**config.mk**
```make
export PLATFORM = ihp-sg13g2
export DESIGN_NAME = resp_compactor
export DESIGN_NICKNAME = d
export VERILOG_FILES = /design/src/rtl/resp_compactor.sv
export SDC_FILE = /design/constraint.sdc
export NUM_CORES = 1
export LEC_CHECK = 0
export ABC_CLOCK_PERIOD_IN_PS = 2200
export BUFFER_PORTS_ARGS = -buffer_cell sg13g2_buf_2
export CORE_MARGIN = 20
export CORE_UTILIZATION = 25
export DETAILED_ROUTE_END_ITERATION = 7
export HOLD_SLACK_MARGIN = 0.08
export PLACE_DENSITY_LB_ADDON = 0.15
export SYNTH_ARGS = -nofsm -noshare
export SYNTH_HDL_FRONTEND = slang
export SYNTH_SLANG_ARGS = --single-unit
```
**constraint.sdc**
```tcl
create_clock -name clk -period 2.2 [get_ports clk]
set_input_delay 0.33 -clock clk [delete_from_list [all_inputs] [get_ports clk]]
set_output_delay 0.33 -clock clk [all_outputs]
set_load 0.01 [all_outputs]
```
**src/rtl/resp_compactor.sv**
```systemverilog
// Response compactor: folds a counted run of DUT response words into a
// MISR signature and compares it against a golden value.
module resp_compactor #(
  parameter int              WIDTH   = 8,
  parameter int              SIG_W   = 16,
  parameter logic [SIG_W-1:0] POLY   = 16'h8005,
  parameter logic [SIG_W-1:0] SEED   = 16'hFFFF,
  parameter int              COUNT_W = 16
) (
  input  logic               clk,
  input  logic               rst_n,
  input  logic               start,
  input  logic [COUNT_W-1:0] num_patterns,
  input  logic [SIG_W-1:0]   golden,
  input  logic               resp_valid,
  input  logic [WIDTH-1:0]   resp_data,
  output logic               resp_ready,
  output logic               busy,
  output logic               done,
  output logic               pass,
  output logic [SIG_W-1:0]   signature,
  output logic [COUNT_W-1:0] pat_count
);

  typedef enum logic [1:0] {
    IDLE,
    RUN,
    CHECK,
    DONE
  } state_t;

  state_t             state, state_n;
  logic [SIG_W-1:0]   sig_q, sig_n;
  logic [COUNT_W-1:0] cnt_q, cnt_n;
  logic [COUNT_W-1:0] num_q, num_n;
  logic               pass_q, pass_n;
  logic [SIG_W-1:0]   fb;
  logic [SIG_W-1:0]   misr;

  assign fb   = sig_q[SIG_W-1] ? POLY : '0;
  assign misr = {sig_q[SIG_W-2:0], 1'b0} ^ fb ^ SIG_W'(resp_data);

  always_ff @(posedge clk or negedge rst_n) begin
    if (!rst_n) begin
      state  <= IDLE;
      sig_q  <= SEED;
      cnt_q  <= '0;
      num_q  <= '0;
      pass_q <= 1'b0;
    end else begin
      state  <= state_n;
      sig_q  <= sig_n;
      cnt_q  <= cnt_n;
      num_q  <= num_n;
      pass_q <= pass_n;
    end
  end

  always_comb begin
    state_n = state;
    sig_n   = sig_q;
    cnt_n   = cnt_q;
    num_n   = num_q;
    pass_n  = pass_q;
    case (state)
      IDLE, DONE: begin
        if (start) begin
          num_n   = num_patterns;
          sig_n   = SEED;
          cnt_n   = '0;
          pass_n  = 1'b0;
          state_n = (num_patterns != '0) ? RUN : CHECK;
        end
      end
      RUN: begin
        if (resp_valid) begin
          sig_n = misr;
          cnt_n = cnt_q + COUNT_W'(1);
          if (cnt_n == num_q) state_n = CHECK;
        end
      end
      CHECK: begin
        pass_n  = (sig_q == golden);
        state_n = DONE;
      end
      default: state_n = IDLE;
    endcase
  end

  assign resp_ready = (state == RUN);
  assign busy       = (state == RUN) || (state == CHECK);
  assign done       = (state == DONE);
  assign pass       = pass_q;
  assign signature  = sig_q;
  assign pat_count  = cnt_q;

endmodule

```
**ihp-sg13g2_excerpts/config.mk**
```make
# Some lines of ihp-sg13g2/config.mk
# A value set with ?= is a default, which the design's own settings replace.
export DONT_USE_CELLS += \
sg13g2_lgcp_1 \
sg13g2_sighold \
sg13g2_slgcp_1 \
sg13g2_dfrbp_2
export IO_PLACER_V ?= Metal2
export IO_PLACER_H ?= Metal3
export MIN_ROUTING_LAYER    ?= Metal2
export MAX_ROUTING_LAYER    ?= Metal5
```
**ihp-sg13g2_excerpts/tech.lef**
```lef
# Some lines of ihp-sg13g2/lef/sg13g2_tech.lef
LAYER Metal1
  TYPE ROUTING ;
  DIRECTION HORIZONTAL ;
  PITCH 0.42 ;
  WIDTH 0.16 ;
END Metal1
LAYER Metal2
  TYPE ROUTING ;
  DIRECTION VERTICAL ;
  PITCH 0.48 ;
  WIDTH 0.20 ;
END Metal2
LAYER Metal3
  TYPE ROUTING ;
  DIRECTION HORIZONTAL ;
  PITCH 0.42 ;
  WIDTH 0.20 ;
END Metal3
LAYER Metal4
  TYPE ROUTING ;
  DIRECTION VERTICAL ;
  PITCH 0.48 ;
  WIDTH 0.20 ;
END Metal4
LAYER Metal5
  TYPE ROUTING ;
  DIRECTION HORIZONTAL ;
  PITCH 0.42 ;
  WIDTH 0.20 ;
END Metal5
# Some lines of ihp-sg13g2/lef/sg13g2_stdcell.lef
SITE CoreSite
  CLASS CORE ;
  SIZE 0.48 BY 3.78 ;
END CoreSite
```
**ihp-sg13g2_excerpts/setRC.tcl**
```tcl
# Some lines of ihp-sg13g2/setRC.tcl
# Resistance in kohm and capacitance in pF, per um of wire. Final timing uses extracted values instead.
set_layer_rc -layer Metal2 -resistance 2.53519E-03 -capacitance 1.69121E-04
set_layer_rc -layer Metal3 -resistance 1.54329E-03 -capacitance 1.82832E-04
set_layer_rc -layer Metal4 -resistance 6.31424E-04 -capacitance 1.66454E-04
set_layer_rc -layer Metal5 -resistance 6.84051E-04 -capacitance 8.57431E-05
set_wire_rc -signal -resistance 2.07259E-03 -capacitance 1.73072E-04
set_wire_rc -clock -resistance 2.48603E-03 -capacitance 1.44812E-04
```
**ihp-sg13g2_excerpts/cells.lib**
```liberty
/* Excerpt of the cell library that the flow read, with its values unchanged. Cells: for some kinds
   of gate, the type with the most instances after synthesis of run 1. Some cells of the worst setup
   path after synthesis of run 1 are included. Some of that path's arcs have their delay table, in
   full. Of an arc's conditions, only those that set its delay on the path are kept. Everything else
   is left out. */
/* ihp-sg13g2/lib/sg13g2_stdcell_typ_1p20V_25C.lib */
library (sg13g2_stdcell_typ_1p20V_25C) {
  delay_model : table_lookup;
  capacitive_load_unit (1,pf);
  leakage_power_unit : "1pW";
  time_unit : "1ns";
  voltage_unit : "1V";
  nom_temperature : 25;
  nom_voltage : 1.2;
  operating_conditions (sg13g2_stdcell_typ_1p20V_25C) {
    process : 1;
    temperature : 25;
    voltage : 1.2;
  }
  lu_table_template (TIMING_DELAY_7x7ds1) {
    variable_1 : input_net_transition;
    variable_2 : total_output_net_capacitance;
  }
  cell (sg13g2_a21o_1) {
    area : 12.7008;
    pin (X) {
      direction : "output";
      function : "((A1*A2)+B1)";
      max_capacitance : 0.3;
      timing () {
        related_pin : "A2";
        timing_sense : positive_unate;
        timing_type : combinational;
        when : "!B1";
        cell_fall (TIMING_DELAY_7x7ds1) {
          index_1 ("0.0186, 0.0966, 0.174, 0.3294, 0.6408, 1.263, 2.5074");
          index_2 ("0.001, 0.0234, 0.039, 0.0648, 0.108, 0.18, 0.3");
          values ( \
            "0.100553, 0.165033, 0.201213, 0.259171, 0.355489, 0.515701, 0.782203", \
            "0.131804, 0.196942, 0.23306, 0.291116, 0.387456, 0.548023, 0.814058", \
            "0.153553, 0.220067, 0.256482, 0.31468, 0.411171, 0.57123, 0.837844", \
            "0.18601, 0.25557, 0.292401, 0.350942, 0.447564, 0.607951, 0.87445", \
            "0.229472, 0.306266, 0.343796, 0.40263, 0.499519, 0.660145, 0.926723", \
            "0.282862, 0.371853, 0.412092, 0.472445, 0.56862, 0.728643, 0.996356", \
            "0.351107, 0.459021, 0.503041, 0.567354, 0.664991, 0.826321, 1.09324" \
          );
        }
      }
    }
    pin (A1) {
      direction : "input";
      capacitance : 0.00271758;
      rise_capacitance : 0.00270998;
      fall_capacitance : 0.00272519;
    }
    pin (A2) {
      direction : "input";
      capacitance : 0.00280734;
      rise_capacitance : 0.00285139;
      fall_capacitance : 0.00276328;
    }
    pin (B1) {
      direction : "input";
      capacitance : 0.00263163;
      rise_capacitance : 0.00269596;
      fall_capacitance : 0.00256731;
    }
  }
  cell (sg13g2_buf_8) {
    area : 23.5872;
    pin (X) {
      direction : "output";
      function : "A";
      max_capacitance : 2.4;
      timing () {
        related_pin : "A";
        timing_sense : positive_unate;
        timing_type : combinational;
        cell_rise (TIMING_DELAY_7x7ds1) {
          index_1 ("0.0186, 0.0966, 0.174, 0.3294, 0.6408, 1.263, 2.5074");
          index_2 ("0.001, 0.1872, 0.312, 0.5184, 0.864, 1.44, 2.4");
          values ( \
            "0.0558704, 0.128711, 0.172578, 0.244419, 0.365035, 0.565099, 0.898737", \
            "0.0936785, 0.167695, 0.211413, 0.283443, 0.403843, 0.604508, 0.938082", \
            "0.118276, 0.194256, 0.23788, 0.309986, 0.430223, 0.630608, 0.964049", \
            "0.153844, 0.234287, 0.277558, 0.348997, 0.468887, 0.668695, 1.00243", \
            "0.202884, 0.292883, 0.335451, 0.406911, 0.526009, 0.725633, 1.05896", \
            "0.269509, 0.377137, 0.419155, 0.489546, 0.608051, 0.806617, 1.13888", \
            "0.359444, 0.487487, 0.536873, 0.606497, 0.725066, 0.923544, 1.25452" \
          );
        }
      }
    }
    pin (A) {
      direction : "input";
      capacitance : 0.00856578;
      rise_capacitance : 0.00870885;
      fall_capacitance : 0.00842272;
    }
  }
  cell (sg13g2_dfrbpq_1) {
    area : 48.9888;
    cell_leakage_power : 510.516;
    pin (Q) {
      direction : "output";
      function : "IQ";
      max_capacitance : 0.3;
      timing () {
        related_pin : "CLK";
        timing_sense : non_unate;
        timing_type : rising_edge;
        cell_rise (TIMING_DELAY_7x7ds1) {
          index_1 ("0.0186, 0.0966, 0.174, 0.3294, 0.6408, 1.263, 2.5074");
          index_2 ("0.001, 0.0234, 0.039, 0.0648, 0.108, 0.18, 0.3");
          values ( \
            "0.156312, 0.221556, 0.264872, 0.336742, 0.456284, 0.655461, 0.98727", \
            "0.193883, 0.259702, 0.303134, 0.374646, 0.494267, 0.693571, 1.02603", \
            "0.219552, 0.28525, 0.328671, 0.400172, 0.519756, 0.718981, 1.05283", \
            "0.258003, 0.323679, 0.367198, 0.438686, 0.558207, 0.75734, 1.0894", \
            "0.313349, 0.378983, 0.422406, 0.494019, 0.613563, 0.812697, 1.14462", \
            "0.389671, 0.455303, 0.498808, 0.570266, 0.689911, 0.889149, 1.22102", \
            "0.492522, 0.55849, 0.601935, 0.673454, 0.793027, 0.992345, 1.32417" \
          );
        }
      }
    }
    pin (CLK) {
      direction : "input";
      capacitance : 0.00276968;
      rise_capacitance : 0.00296935;
      fall_capacitance : 0.00253673;
    }
    pin (D) {
      direction : "input";
      capacitance : 0.00141962;
      rise_capacitance : 0.00140953;
      fall_capacitance : 0.00142972;
    }
    pin (RESET_B) {
      direction : "input";
      capacitance : 0.00508666;
      rise_capacitance : 0.00509659;
      fall_capacitance : 0.00507838;
    }
    ff (IQ,IQN) {
      clear : "RESET_B'";
      clocked_on : "CLK";
      next_state : "D";
    }
  }
  cell (sg13g2_nand3_1) {
    area : 9.072;
    cell_leakage_power : 87.1848;
    pin (Y) {
      direction : "output";
      function : "!(A*B*C)";
      max_capacitance : 0.3;
    }
    pin (A) {
      direction : "input";
      capacitance : 0.00287977;
      rise_capacitance : 0.00291574;
      fall_capacitance : 0.0028438;
    }
    pin (B) {
      direction : "input";
      capacitance : 0.00300949;
      rise_capacitance : 0.00311491;
      fall_capacitance : 0.00290407;
    }
    pin (C) {
      direction : "input";
      capacitance : 0.00297917;
      rise_capacitance : 0.00310025;
      fall_capacitance : 0.00285809;
    }
  }
  cell (sg13g2_o21ai_1) {
    area : 9.072;
    cell_leakage_power : 126.64;
    pin (Y) {
      direction : "output";
      function : "!((A1+A2)*B1)";
      max_capacitance : 0.3;
    }
    pin (A1) {
      direction : "input";
      capacitance : 0.00337155;
      rise_capacitance : 0.00346418;
      fall_capacitance : 0.00327892;
    }
    pin (A2) {
      direction : "input";
      capacitance : 0.0033406;
      rise_capacitance : 0.00352754;
      fall_capacitance : 0.00315366;
    }
    pin (B1) {
      direction : "input";
      capacitance : 0.00320963;
      rise_capacitance : 0.00329962;
      fall_capacitance : 0.00311964;
    }
  }
}
```
# Word-level counts from Yosys, hierarchy flattened
# Cells that the tools add are included.
# word_totals
ff_bits	51
out_inout_bits	36
word_cells	40
# classes
n_addsub	1
eq_ne	8
muxes	14
bitwise_logic	2
n_reduce_logical	10
# op_table
cell	n
2-to-1 mux 16 bit	5
case mux 16 bit (2 select lines)	2
== test 16 bit	2
adder 16 x 1 -> 16 bit, second input constant	1
nonzero test 16 bit	1
bitwise XOR 16 bit	1
bitwise XOR 16 x 8 -> 16 bit	1
2-to-1 mux 2 bit	4
case mux 2 bit (3 select lines)	1
AND reduction 3 bit	2
== test 2 bit, second input constant	2
!= test 2 bit, second input constant	2
AND reduction 2 bit	2
nonzero test 2 bit	2
== test 2 x 1 -> 1 bit, second input constant	1
zero test 2 bit	1
!= test 2 x 1 -> 1 bit, second input constant	1
case mux 1 bit (2 select lines)	1
OR reduction 2 bit	1
logical OR 1 bit	1
2-to-1 mux 1 bit	1

# Longest topological paths before layout
# Gate-level depths: netlist of run 1.
# depth
ltp_word	5
depth_mapped	8
ltp_nobuf	7

# Least setup slack after synthesis of run 1
# OpenSTA, ideal clock, no wires.
# synth_path
path_kind	reg2reg
startpoint	register cnt_q[5] (netlist: pat_count[5])
endpoint	register state[1]
arrival_ps	1258
t_required_ps	2081
path_slack_ps	823
path_stages_with_launch	8
n_path_buf	1
path_cell_list	dfrbpq_1 buf_8 nand4_1 nor3_1 mux2_1 a21oi_1 nor3_1 a21o_1
# synth_between
elab_chain_len	4
# synth_lines
item	line_no	rtl
start, declared	34	logic [COUNT_W-1:0] cnt_q, cnt_n;
start signal, assigned	53	cnt_q <= cnt_n;
adder 16 x 1 -> 16 bit	78	cnt_n = cnt_q + COUNT_W'(1);
== test 16 bit	79	if (cnt_n == num_q) state_n = CHECK;
!= test 2 x 1 -> 1 bit (no source line)	-	
AND reduction 3 bit (no source line)	-	
end signal, assigned	51	state <= state_n;
end, declared	32	state_t state, state_n;
# No other way between the ends.
# A chain may end at the register's enable or synchronous reset.

# Worst setup path in the final report of run 1
# layout_path
startpoint	register cnt_q[2] (netlist: pat_count[2])
endpoint	register state[1]
# Same word-level chain as after synthesis.

# Use of the excerpt's cells after synthesis of run 1
# synth_cells_by_type
cell_type	n	total_area_um2
dfrbpq_1	51	2498.4
o21ai_1	44	399.2
nand3_1	29	263.1
a21o_1	6	76.2
buf_8	1	23.6
types not in the excerpt (22)	202	2186.2
all cells	333	5446.7

# Slew, load and delay along the worst setup path after synthesis of run 1
# OpenSTA, ideal clock, no wires.
# synth_path_start
path_kind	reg2reg
launch_clock_arrival_ns	0.0000
# synth_path_arcs
cell_type	arc	edges	input_transition_ns	fanout	load_cap_pF	cell_delay_ns
dfrbpq_1	CLK->Q	rise->rise	0.0000	2	0.0187	0.1988
buf_8	A->X	rise->rise	0.0851	8	0.0278	0.0988
nand4_1	B->Y	rise->fall	0.0302	5	0.0227	0.2482
nor3_1	B->Y	fall->rise	0.2797	3	0.0112	0.2325
mux2_1	S->X	rise->fall	0.2013	1	0.0028	0.2040
a21oi_1	B1->Y	fall->rise	0.0353	2	0.0087	0.0964
nor3_1	A->Y	rise->fall	0.1000	1	0.0028	0.0651
a21o_1	A2->X	fall->fall	0.0509	1	0.0014	0.1147
# synth_capture
arrival_ns	1.2584
t_required_ns	2.0811
path_slack_ns	0.8226

==> flow_metrics.py, run 1 <==
metrics = {
    "critical_path": {
        "cp-endpoint": "state[1]",
        "cp-start-kind": "register",
        "crit_path_start": "pat_count[2]",
        "end_kind": "register",
        "rrSetupSlack_ns": 0.57,
        "r2r_start": "pat_count[2]",
        "worstSetupPathType": "register to register",
        "reg2reg_to": "state[1]",
        "r2r.worst_path.cells": 7,
        "critical_path_peak_fanout": 7,
        "cp_data_arrival_time_ns": 1.69,
        "crit_required_ns": 2.26,
    },
    "sta": {
        "clock-skew-final_ns": 0.00525,
        "hold_viol": 0,
        "max_slew.worst_pin.slew_ns": 0.402,
        "finalCritPeriodShare": 0.742,
        "final_max_slew_viol_count": 0,
        "final.setup.worst_slack_ns": 0.567,
        "fanout_violations": 0,
        "slew_headroom": 0.840,
        "rsz_0062_raised_after_global_routing": "no",
        "setup_tns_after_final_layout_ns": 0,
        "max_clock_freq_mhz": 612,
        "timing.final.crit_period_ns": 1.63,
        "setup_viol_count_final": 0,
        "whs_ns": 0.310,
    },
    "finish": {
        "areaGrowthSynthToFinish_pct": 18.8,
        "layout-drive-gt1-share": 0.215,
        "fillCellCount": 1438,
        "num-nets-final": 479,
        "antenna_cells": 0,
    },
    "synthesis": {
        "synth_top_area_share": 0.459,
        "post_synth_main_area_contributors": "dfrbpq_1 46%, o21ai_1 7.3%, xnor2_1 6.9%, mux2_1 6.7%, xor2_1 5.3%",
        "yosysWarningCount": 1,
        "mappedNetlistArea_um2": 5450,
        "synthDominantAreaCellType": "dfrbpq_1",
        "syn-num-nets": 377,
        "synthesized_netlist_cell_count": 333,
        "yosysSeqAreaShare": 0.459,
        "ys_types": 27,
        "dominantRegCellSynth": "dfrbpq_1",
        "synth_most_common_cell": "dfrbpq_1",
        "synth_area_per_cell_um2": 16.4,
        "ys_ff_latch": 51,
        "post_synth_most_frequent_cells": "51 x dfrbpq_1, 44 x o21ai_1, 29 x nand3_1",
    },
    "power": {
        "power_density_relative_to_cell_area_nw_per_um2": 572,
        "power_leakage_nw": 943,
        "vdd.ir_drop.worst_uv": 3730,
    },
    "floorplan": {
        "io-pin-count": 80,
        "floorplan.die.width_um": 188,
        "design.die.area_um2": 35200,
        "fp.dieH_um": 188,
        "num_tap_cells": 0,
        "std_cell_rows": 38,
        "floorplan.initialDensity": 0.257,
        "core_um2": 21200,
    },
    "status": {
        "run_status": "finished, final reports clean",
    },
    "worst_hold_path": {
        "worstHoldPathType": "register to register",
    },
    "placement": {
        "detailedPlacementHpwl_mm": 10.6,
        "dp_worst_setup_slack_ns": 0.591,
        "io_buffers": 79,
        "finalWeightedCongestion": 0.511,
    },
    "clock_network": {
        "cts_tree": "built",
        "ctsLongestPathBuffers": 2,
        "clk_latency_ns": 0.18,
        "post-cts-setup-buffers": 0,
        "ctsRootBufferMaster": "buf_8",
        "cts_resizes": 0,
        "cts_made_buffers": 9,
        "post_cts_hold_buffer_count": 0,
        "ctsHtreeMaxLevel": 3,
        "worst_setup_hold_path_clk_slew_ns": 0.04,
        "tritoncts_num_sinks": 51,
    },
    "grt": {
        "grt_pass1_wl_mm": 20.3,
        "pin_count_of_the_biggest_net_entering_global_routing": 9,
        "grt_pass1_vias": 2830,
        "grt_remaining_overflow": 0,
        "grt_usage": 0.0517,
        "grt_antenna_before_repair": 0,
    },
    "routing": {
        "wl_metal3_mm": 5.58,
        "metal4WireLength_um": 192,
        "drtPass1Iterations": 4,
        "remaining_drc_errors": 0,
        "drtAntennaViolNets": 0,
        "routedLengthmetal2_mm": 7.28,
        "post_drt_wl_per_cell_um": 30.0,
        "detail_route.iter0.violations": 111,
        "post_drt_via_cell_ratio": 5.86,
        "vias": 2567,
        "wirelength_mm": 13.1,
    },
    "job": {
        "drv_cap": 0,
    },
}
layer usage:
metal	part of all wire	global-route usage
Metal5	0.0064	0
Metal2	0.55	0.132
Metal3	0.42	0.0797
Metal4	0.015	0.00126
area by class of cell:
cell class              instances  area (um^2)  area share
multi-input cells             239         2670       0.412
flip-flops and latches         51         2500       0.386
inverters                      28          152      0.0235
clock buffers                   9          212      0.0328
clock inverters                 5         27.2     0.00421
repair buffers                106          914       0.141
where the power goes:
part | total, mW | internal [mW] | switching (mW)
combinational | 1.25 | 0.595 | 0.657
clock | 0.554 | 0.308 | 0.245
sequential | 1.90 | 1.69 | 0.207
placed cells by master (no fill, tap or decap), drive strengths merged:
cell type  count
nand4          6
xor2          20
a21o           6
a221oi         3
nor4           9
a22oi          4
nor2          13
nor2b          9
and2           6
dfrbpq        51
a21oi         11
nand3b         1
o21ai         44
nor3           9
nand3         29
buf          115
and4           2
nand2         20
xnor2         26
nand2b         1
mux2          20
inv           33
worst min-delay path by stage:
stage | start | to | slack (ns) | depth (start not counted)
2_1_floorplan | signature[7] | signature[7] | 0.29 | 2
3_3_place_gp | signature[8] | signature[8] | 0.30 | 2
3_5_place_dp | signature[8] | signature[8] | 0.31 | 2
4_1_cts | signature[8] | signature[8] | 0.32 | 2
5_1_grt | num_patterns[11] | num_q[11] | 0.33 | 2
6_report | signature[7] | signature[7] | 0.31 | 2
kinds of logic (layout without fill, tap and decap cells):
group / Yosys count / count (layout) / share of synthesized area
and+or+nand+nor: 105 / 105 / 0.179
AOI/OAI and AO/OA: 68 / 68 / 0.122
DFF: 51 / 51 / 0.459
xor gates and xnor gates: 46 / 46 / 0.123
buffers and inverters: 43 / 148 / 0.0516
muxes: 20 / 20 / 0.0666
metrics by stage:
step	instances	power, mW	utilization	area, um^2
4_1_cts	438	3.76	0.306	6470
5_1_grt	438	3.95	0.306	6470
2_1_floorplan	333	2.71	-	5450
3_3_place_gp	424	3.19	0.294	6230
6_report	438	3.70	0.306	6470
3_5_place_dp	424	3.19	0.294	6230
sequential cells by signal, summed over array words and instances (netlist names):
signal and flops:
num_q 16, pat_count 16, signature 16, state 2, pass 1
worst max-delay path: stages, from the launching register on:
cell      delay, ns
dfrbpq_1       0.25
nand4_1        0.23
buf_1          0.21
nor2_1         0.19
nand3_1        0.18
mux2_1         0.18
and4_1         0.16
a21o_1         0.11
(Power assumes the default switching activity.)
==> run 2: changes to the inputs <==
Settings changed: ABC_AREA set to 1, ABC_CLOCK_PERIOD_IN_PS 2200 to 1320.
Clock period 2.2 ns to 1.32 ns, I/O delays scaled along.
==> flow_metrics.py, run 2 <==
metrics = {
    "power": {
        "vdd.ir_drop.worst_uv": 7690,
        "power_density_relative_to_cell_area_nw_per_um2": 818,
        "power_leakage_nw": 840,
    },
    "critical_path": {
        "end_kind": "register",
        "cp-start-kind": "register",
        "reg2reg_to": "state[1]",
        "r2r.worst_path.cells": 18,
        "rrSetupSlack_ns": -0.48,
        "r2r_start": "pat_count[1]",
        "path_cells": "nand3_1 -> nor3_2 -> buf_2 -> nand3_1 -> buf_1 -> nand2_1 -> xor2_1 -> nand3_1 -> nor2b_1 -> nand2_1 -> nor2b_2 -> nand3_1 -> nor2b_1 -> nand3_1 -> buf_4 -> nand2_2 -> nand2_2 -> nand2_1",
        "cp_data_arrival_time_ns": 1.86,
        "cpMostUsedCell": "nand3_1",
        "master_of_the_slowest_instance_on_the_critical_path": "dfrbpq_2",
        "crit_required_ns": 1.38,
        "critical_path_peak_fanout": 3,
        "cp-endpoint": "state[1]",
        "slowest_delay_ns": 0.19,
        "worstSetupPathType": "register to register",
        "crit_path_start": "pat_count[1]",
    },
    "floorplan": {
        "design.die.area_um2": 33500,
        "io-pin-count": 80,
        "core_um2": 19900,
        "fp.dieH_um": 183,
        "num_tap_cells": 0,
        "std_cell_rows": 37,
        "floorplan.initialDensity": 0.257,
        "floorplan.die.width_um": 183,
    },
    "routing": {
        "drtPass1Iterations": 4,
        "wirelength_mm": 12.9,
        "remaining_drc_errors": 0,
        "drtAntennaViolNets": 0,
        "post_drt_via_cell_ratio": 5.18,
        "post_drt_wl_per_cell_um": 24.4,
        "detail_route.iter0.violations": 126,
        "vias": 2740,
    },
    "grt": {
        "grt_remaining_overflow": 0,
        "grt_pass1_wl_mm": 19.5,
        "grt_usage": 0.0522,
        "pin_count_of_the_biggest_net_entering_global_routing": 9,
        "grt_antenna_before_repair": 0,
        "grt_pass1_vias": 2943,
    },
    "clock_network": {
        "ctsLongestPathBuffers": 2,
        "ctsHtreeMaxLevel": 3,
        "ctsRootBufferMaster": "buf_8",
        "worst_setup_hold_path_clk_slew_ns": 0.03,
        "clk_latency_ns": 0.18,
        "cts_made_buffers": 9,
        "cts_tree": "built",
        "tritoncts_num_sinks": 51,
    },
    "worst_hold_path": {
        "worstHoldPathType": "primary input to register",
    },
    "synthesis": {
        "synth_compound_area_frac": 0.0896,
        "syn-num-nets": 393,
        "dominantRegCellSynth": "dfrbpq_1",
        "synthesized_netlist_cell_count": 349,
        "post_synth_most_frequent_cells": "93 x nand2_1, 51 x dfrbpq_1, 44 x inv_1",
        "mappedNetlistArea_um2": 5120,
        "post_synth_main_area_contributors": "dfrbpq_1 49%, nand2_1 13%, o21ai_1 7.3%, xnor2_1 4.8%, inv_1 4.7%",
        "ys_types": 21,
        "synth_area_per_cell_um2": 14.7,
        "yosysWarningCount": 1,
        "synthDominantAreaCellType": "dfrbpq_1",
        "ys_ff_latch": 51,
        "yosys.area_share.simple": 0.260,
        "combinational_family_with_the_most_area_after_synthesis": "simple AND/OR/NAND/NOR gates",
        "synth_top_area_share": 0.488,
        "synth_most_common_cell": "nand2_1",
        "yosysSeqAreaShare": 0.488,
        "synth.mux.area_fraction": 0.0354,
        "synth_xor_area_frac": 0.0708,
    },
    "finish": {
        "areaGrowthSynthToFinish_pct": 34.1,
        "layout.cells.most_common_list": "93 x buf_2, 79 x nand2_1, 75 x buf_1",
        "antenna_cells": 0,
        "layout_commonest_cell": "buf_2",
        "layout-drive-gt1-share": 0.251,
        "num-nets-final": 568,
    },
    "placement": {
        "finalWeightedCongestion": 0.503,
        "io_buffers": 79,
        "dp_worst_setup_slack_ns": -0.594,
        "detailedPlacementHpwl_mm": 10.5,
    },
    "sta": {
        "setup_tns_after_final_layout_ns": -1.48,
        "final.setup.worst_slack_ns": -0.478,
        "clock-skew-final_ns": 0.00395,
        "slew_headroom": 0.906,
        "fanout_violations": 0,
        "max_clock_freq_mhz": 556,
        "setup_viol_count_final": 7,
        "finalCritPeriodShare": 1.36,
        "final_max_slew_viol_count": 0,
        "max_slew.worst_pin.slew_ns": 0.235,
        "timing.final.crit_period_ns": 1.80,
        "rsz_0062_raised_after_global_routing": "yes",
        "hold_viol": 0,
        "whs_ns": 0.194,
    },
    "job": {
        "drv_cap": 0,
    },
    "status": {
        "violations_in_the_final_reports": "setup timing",
        "run_status": "finished, violations left",
    },
}
run 2: cell types whose count changed after synthesis, moves of 8 or more:
cell	change
nand2_1	+73
inv_1	+16
xor2_1	-12
mux2_1	-10
xnor2_1	-9
a21oi_1	-8
run 2: cell type report:
cell class / count / area (um^2)
clock buffer: 11 / 227
clock inverter: 5 / 27.2
fill: 1354 / 13100
inverter: 44 / 241
multi-input combinational: 247 / 2410
sequential: 51 / 2500
timing repair buffer: 171 / 1460
run 2: worst max-delay path: cells and delay by family (launching register included):
| family | cells | cell delay (ns) |
|---|---|---|
| and+or+nand+nor | 14 | 1.08 |
| buffers and inverters | 3 | 0.30 |
| xor gates and xnor gates | 1 | 0.11 |
| DFF | 1 | 0.19 |
run 2: per-stage QoR:
stage                util  instances  power, mW  cell area [um^2]
floorplan               -        349       3.88              5130
global placement    0.324        508       4.63              6460
detailed placement  0.324        508       4.64              6460
CTS                 0.339        526       5.62              6770
global route        0.345        529       5.97              6870
finish              0.345        529       5.62              6870
run 2: power breakdown:
part / internal, mW / switching [mW] / total (mW)
registers: 2.69 / 0.203 / 2.89
logic: 0.832 / 0.948 / 1.78
clock network: 0.531 / 0.412 / 0.944
run 2: repair_timing:
action	in CTS	in global routing
pin swaps	3	10
endpoints found under the setup margin	8	26
setup buffers	2	5
resized for setup	9	20
gates cloned	0	0
hold buffers	0	0
run 2: worst min-delay path by stage:
| stage | start | to | slack [ns] | cells after the start |
|---|---|---|---|---|
| global route | num_patterns[3] | num_q[3] | 0.18 | 3 |
| finish | num_patterns[1] | num_q[1] | 0.19 | 3 |
| global placement | signature[8] | signature[8] | 0.29 | 2 |
| CTS | num_patterns[1] | num_q[1] | 0.18 | 3 |
| floorplan | signature[8] | signature[8] | 0.27 | 2 |
| detailed placement | signature[8] | signature[8] | 0.29 | 2 |
run 2: cell families after synthesis:
family / count (synthesis)
multiplexers: 10
AO/OA/AOI/OAI: 49
buffers and inverters: 51
XOR/XNOR: 25
flip-flops: 51
AND/OR/NAND/NOR: 163
run 2: metal layers:
| metal | wire (um) | global-route usage | share of wire | vias up |
|---|---|---|---|---|
| Metal1 | - | - | - | 1537 |
| Metal5 | 0 | 0 | 0 | - |
| Metal3 | 5390 | 0.0813 | 0.42 | 12 |
| Metal4 | 91 | 0 | 0.0070 | 0 |
| Metal2 | 7450 | 0.134 | 0.58 | 1191 |
==> run 3: changes to the inputs <==
Settings changed: CORE_ASPECT_RATIO set to 0.5.
==> flow_metrics.py, run 3 (synthesis results as in run 2) <==
metrics = {
    "placement": {
        "dp_worst_setup_slack_ns": -0.547,
        "finalWeightedCongestion": 0.485,
        "cell_count_after_placement": 507,
        "io_buffers": 79,
        "detailedPlacementHpwl_mm": 10.6,
        "detailed_place.area_um2": 6470,
    },
    "clock_network": {
        "tritoncts_num_sinks": 51,
        "post_cts_hold_buffer_count": 0,
        "ctsHtreeMaxLevel": 3,
        "clk_latency_ns": 0.18,
        "ctsLongestPathBuffers": 2,
        "worst_setup_hold_path_clk_slew_ns": 0.03,
        "cts_tree": "built",
        "cts_made_buffers": 9,
        "ctsRootBufferMaster": "buf_8",
    },
    "routing": {
        "metal4WireLength_um": 80,
        "vias": 2747,
        "post_drt_wl_per_cell_um": 24.5,
        "remaining_drc_errors": 0,
        "wirelength_mm": 13.0,
        "drtPass1Iterations": 4,
        "detail_route.iter0.violations": 96,
        "routedLengthmetal2_mm": 6.95,
        "drtAntennaViolNets": 0,
        "wl_metal3_mm": 5.97,
        "post_drt_via_cell_ratio": 5.18,
    },
    "sta": {
        "final_max_slew_viol_count": 0,
        "fanout_violations": 0,
        "timing.final.crit_period_ns": 1.85,
        "max_clock_freq_mhz": 542,
        "setup_viol_count_final": 8,
        "slew_headroom": 0.888,
        "hold_viol": 0,
        "rsz_0062_raised_after_global_routing": "yes",
        "finalCritPeriodShare": 1.40,
        "final.setup.worst_slack_ns": -0.525,
        "clock-skew-final_ns": 0.00219,
        "whs_ns": 0.188,
        "max_slew.worst_pin.slew_ns": 0.280,
    },
    "floorplan": {
        "floorplan.die.width_um": 242,
        "std_cell_rows": 26,
        "num_tap_cells": 0,
        "fp.dieH_um": 141,
        "core_um2": 19900,
        "floorplan.initialDensity": 0.258,
        "io-pin-count": 80,
        "design.die.area_um2": 34200,
    },
    "finish": {
        "finalNonFillerCells": 530,
        "num-nets-final": 571,
        "seq_area_um2": 2500,
        "fin_area_um2": 6840,
        "antenna_cells": 0,
        "area_of_the_multi_input_gates_um2": 2400,
        "fillCellCount": 1371,
        "layout.cells.most_common_list": "96 x buf_2, 80 x nand2_1, 75 x buf_1",
        "areaGrowthSynthToFinish_pct": 33.6,
        "layout-drive-gt1-share": 0.247,
        "layout_commonest_cell": "buf_2",
    },
    "grt": {
        "grt_pass1_vias": 2975,
        "grt_usage": 0.0513,
        "grt_pass1_wl_mm": 19.5,
        "grt_antenna_before_repair": 0,
        "grt_remaining_overflow": 0,
        "pin_count_of_the_biggest_net_entering_global_routing": 9,
    },
    "power": {
        "vdd.ir_drop.worst_uv": 10600,
        "power_leakage_nw": 831,
        "power_density_relative_to_cell_area_nw_per_um2": 808,
        "fin_total_pwr_mw": 5.53,
    },
    "critical_path": {
        "end_kind": "register",
        "cp_data_arrival_time_ns": 1.91,
        "critical_path_peak_fanout": 3,
        "worstSetupPathType": "register to register",
        "cp-start-kind": "register",
        "crit_required_ns": 1.38,
    },
    "status": {
        "violations_in_the_final_reports": "setup timing",
        "run_status": "finished, violations left",
    },
    "job": {
        "drv_cap": 0,
    },
    "worst_hold_path": {
        "worstHoldPathType": "primary input to register",
    },
}
run 3: power by group:
group	total (mW)	switching [mW]	internal, mW
Clock	0.917	0.403	0.513
Sequential	2.87	0.177	2.69
Combinational	1.75	0.945	0.800
run 3: critical path, stage by stage, from the launching register on:
cell,delay [ns]
dfrbpq_2,0.19
nand3_1,0.16
nor3_2,0.12
nand4_1,0.18
nor3_2,0.16
nand3_1,0.17
buf_1,0.11
nor2_2,0.06
nand2_2,0.05
nand2_2,0.04
xor2_1,0.09
nor2b_1,0.10
nand3_1,0.14
nand2_2,0.06
nand2_1,0.05
nand2_1,0.03
run 3: worst paths after layout:
path | from | to | slack [ns] | cells after the start
worst max register to register | pat_count[1] | state[0] | -0.53 | 15
worst max-delay path | pat_count[1] | state[0] | -0.53 | 15
max in group asynchronous | rst_n | signature[3] | 0.69 | 3
min in group asynchronous | rst_n | signature[12] | 0.27 | 1
worst min register to register | signature[8] | signature[8] | 0.30 | 2
worst min-delay path | num_patterns[7] | num_q[7] | 0.19 | 3
run 3: layout make-up:
cell class,count,share of cell area
Clock buffer,9,0.0310
Multi-Input combinational cell,247,0.350
Clock inverter,5,0.00398
Sequential cell,51,0.366
Inverter,44,0.0350
Timing Repair Buffer,174,0.214
run 3: stage by stage:
| stage | util | setup TNS [ns] |
|---|---|---|
| 5_1_grt | 0.345 | -3.41 |
| 3_3_place_gp | 0.326 | -1.77 |
| 3_5_place_dp | 0.326 | -2.08 |
| 6_report | 0.345 | -2.19 |
| 2_1_floorplan | - | -1.16 |
| 4_1_cts | 0.341 | -2.09 |
run 3: per-layer routing:
| layer | vias to the layer above | global-route usage | share of wire |
|---|---|---|---|
| Metal1 | 1534 | - | - |
| Metal2 | 1193 | 0.120 | 0.53 |
| Metal3 | 20 | 0.0887 | 0.46 |
| Metal5 | - | 0 | 0 |
| Metal4 | 0 | 0 | 0.0062 |
run 3: what timing repair did:
item	4_1_cts	5_1_grt
pin swaps	3	3
setup buffers	8	5
gates cloned	0	0
resized for setup	6	15
setup endpoints to repair	8	12
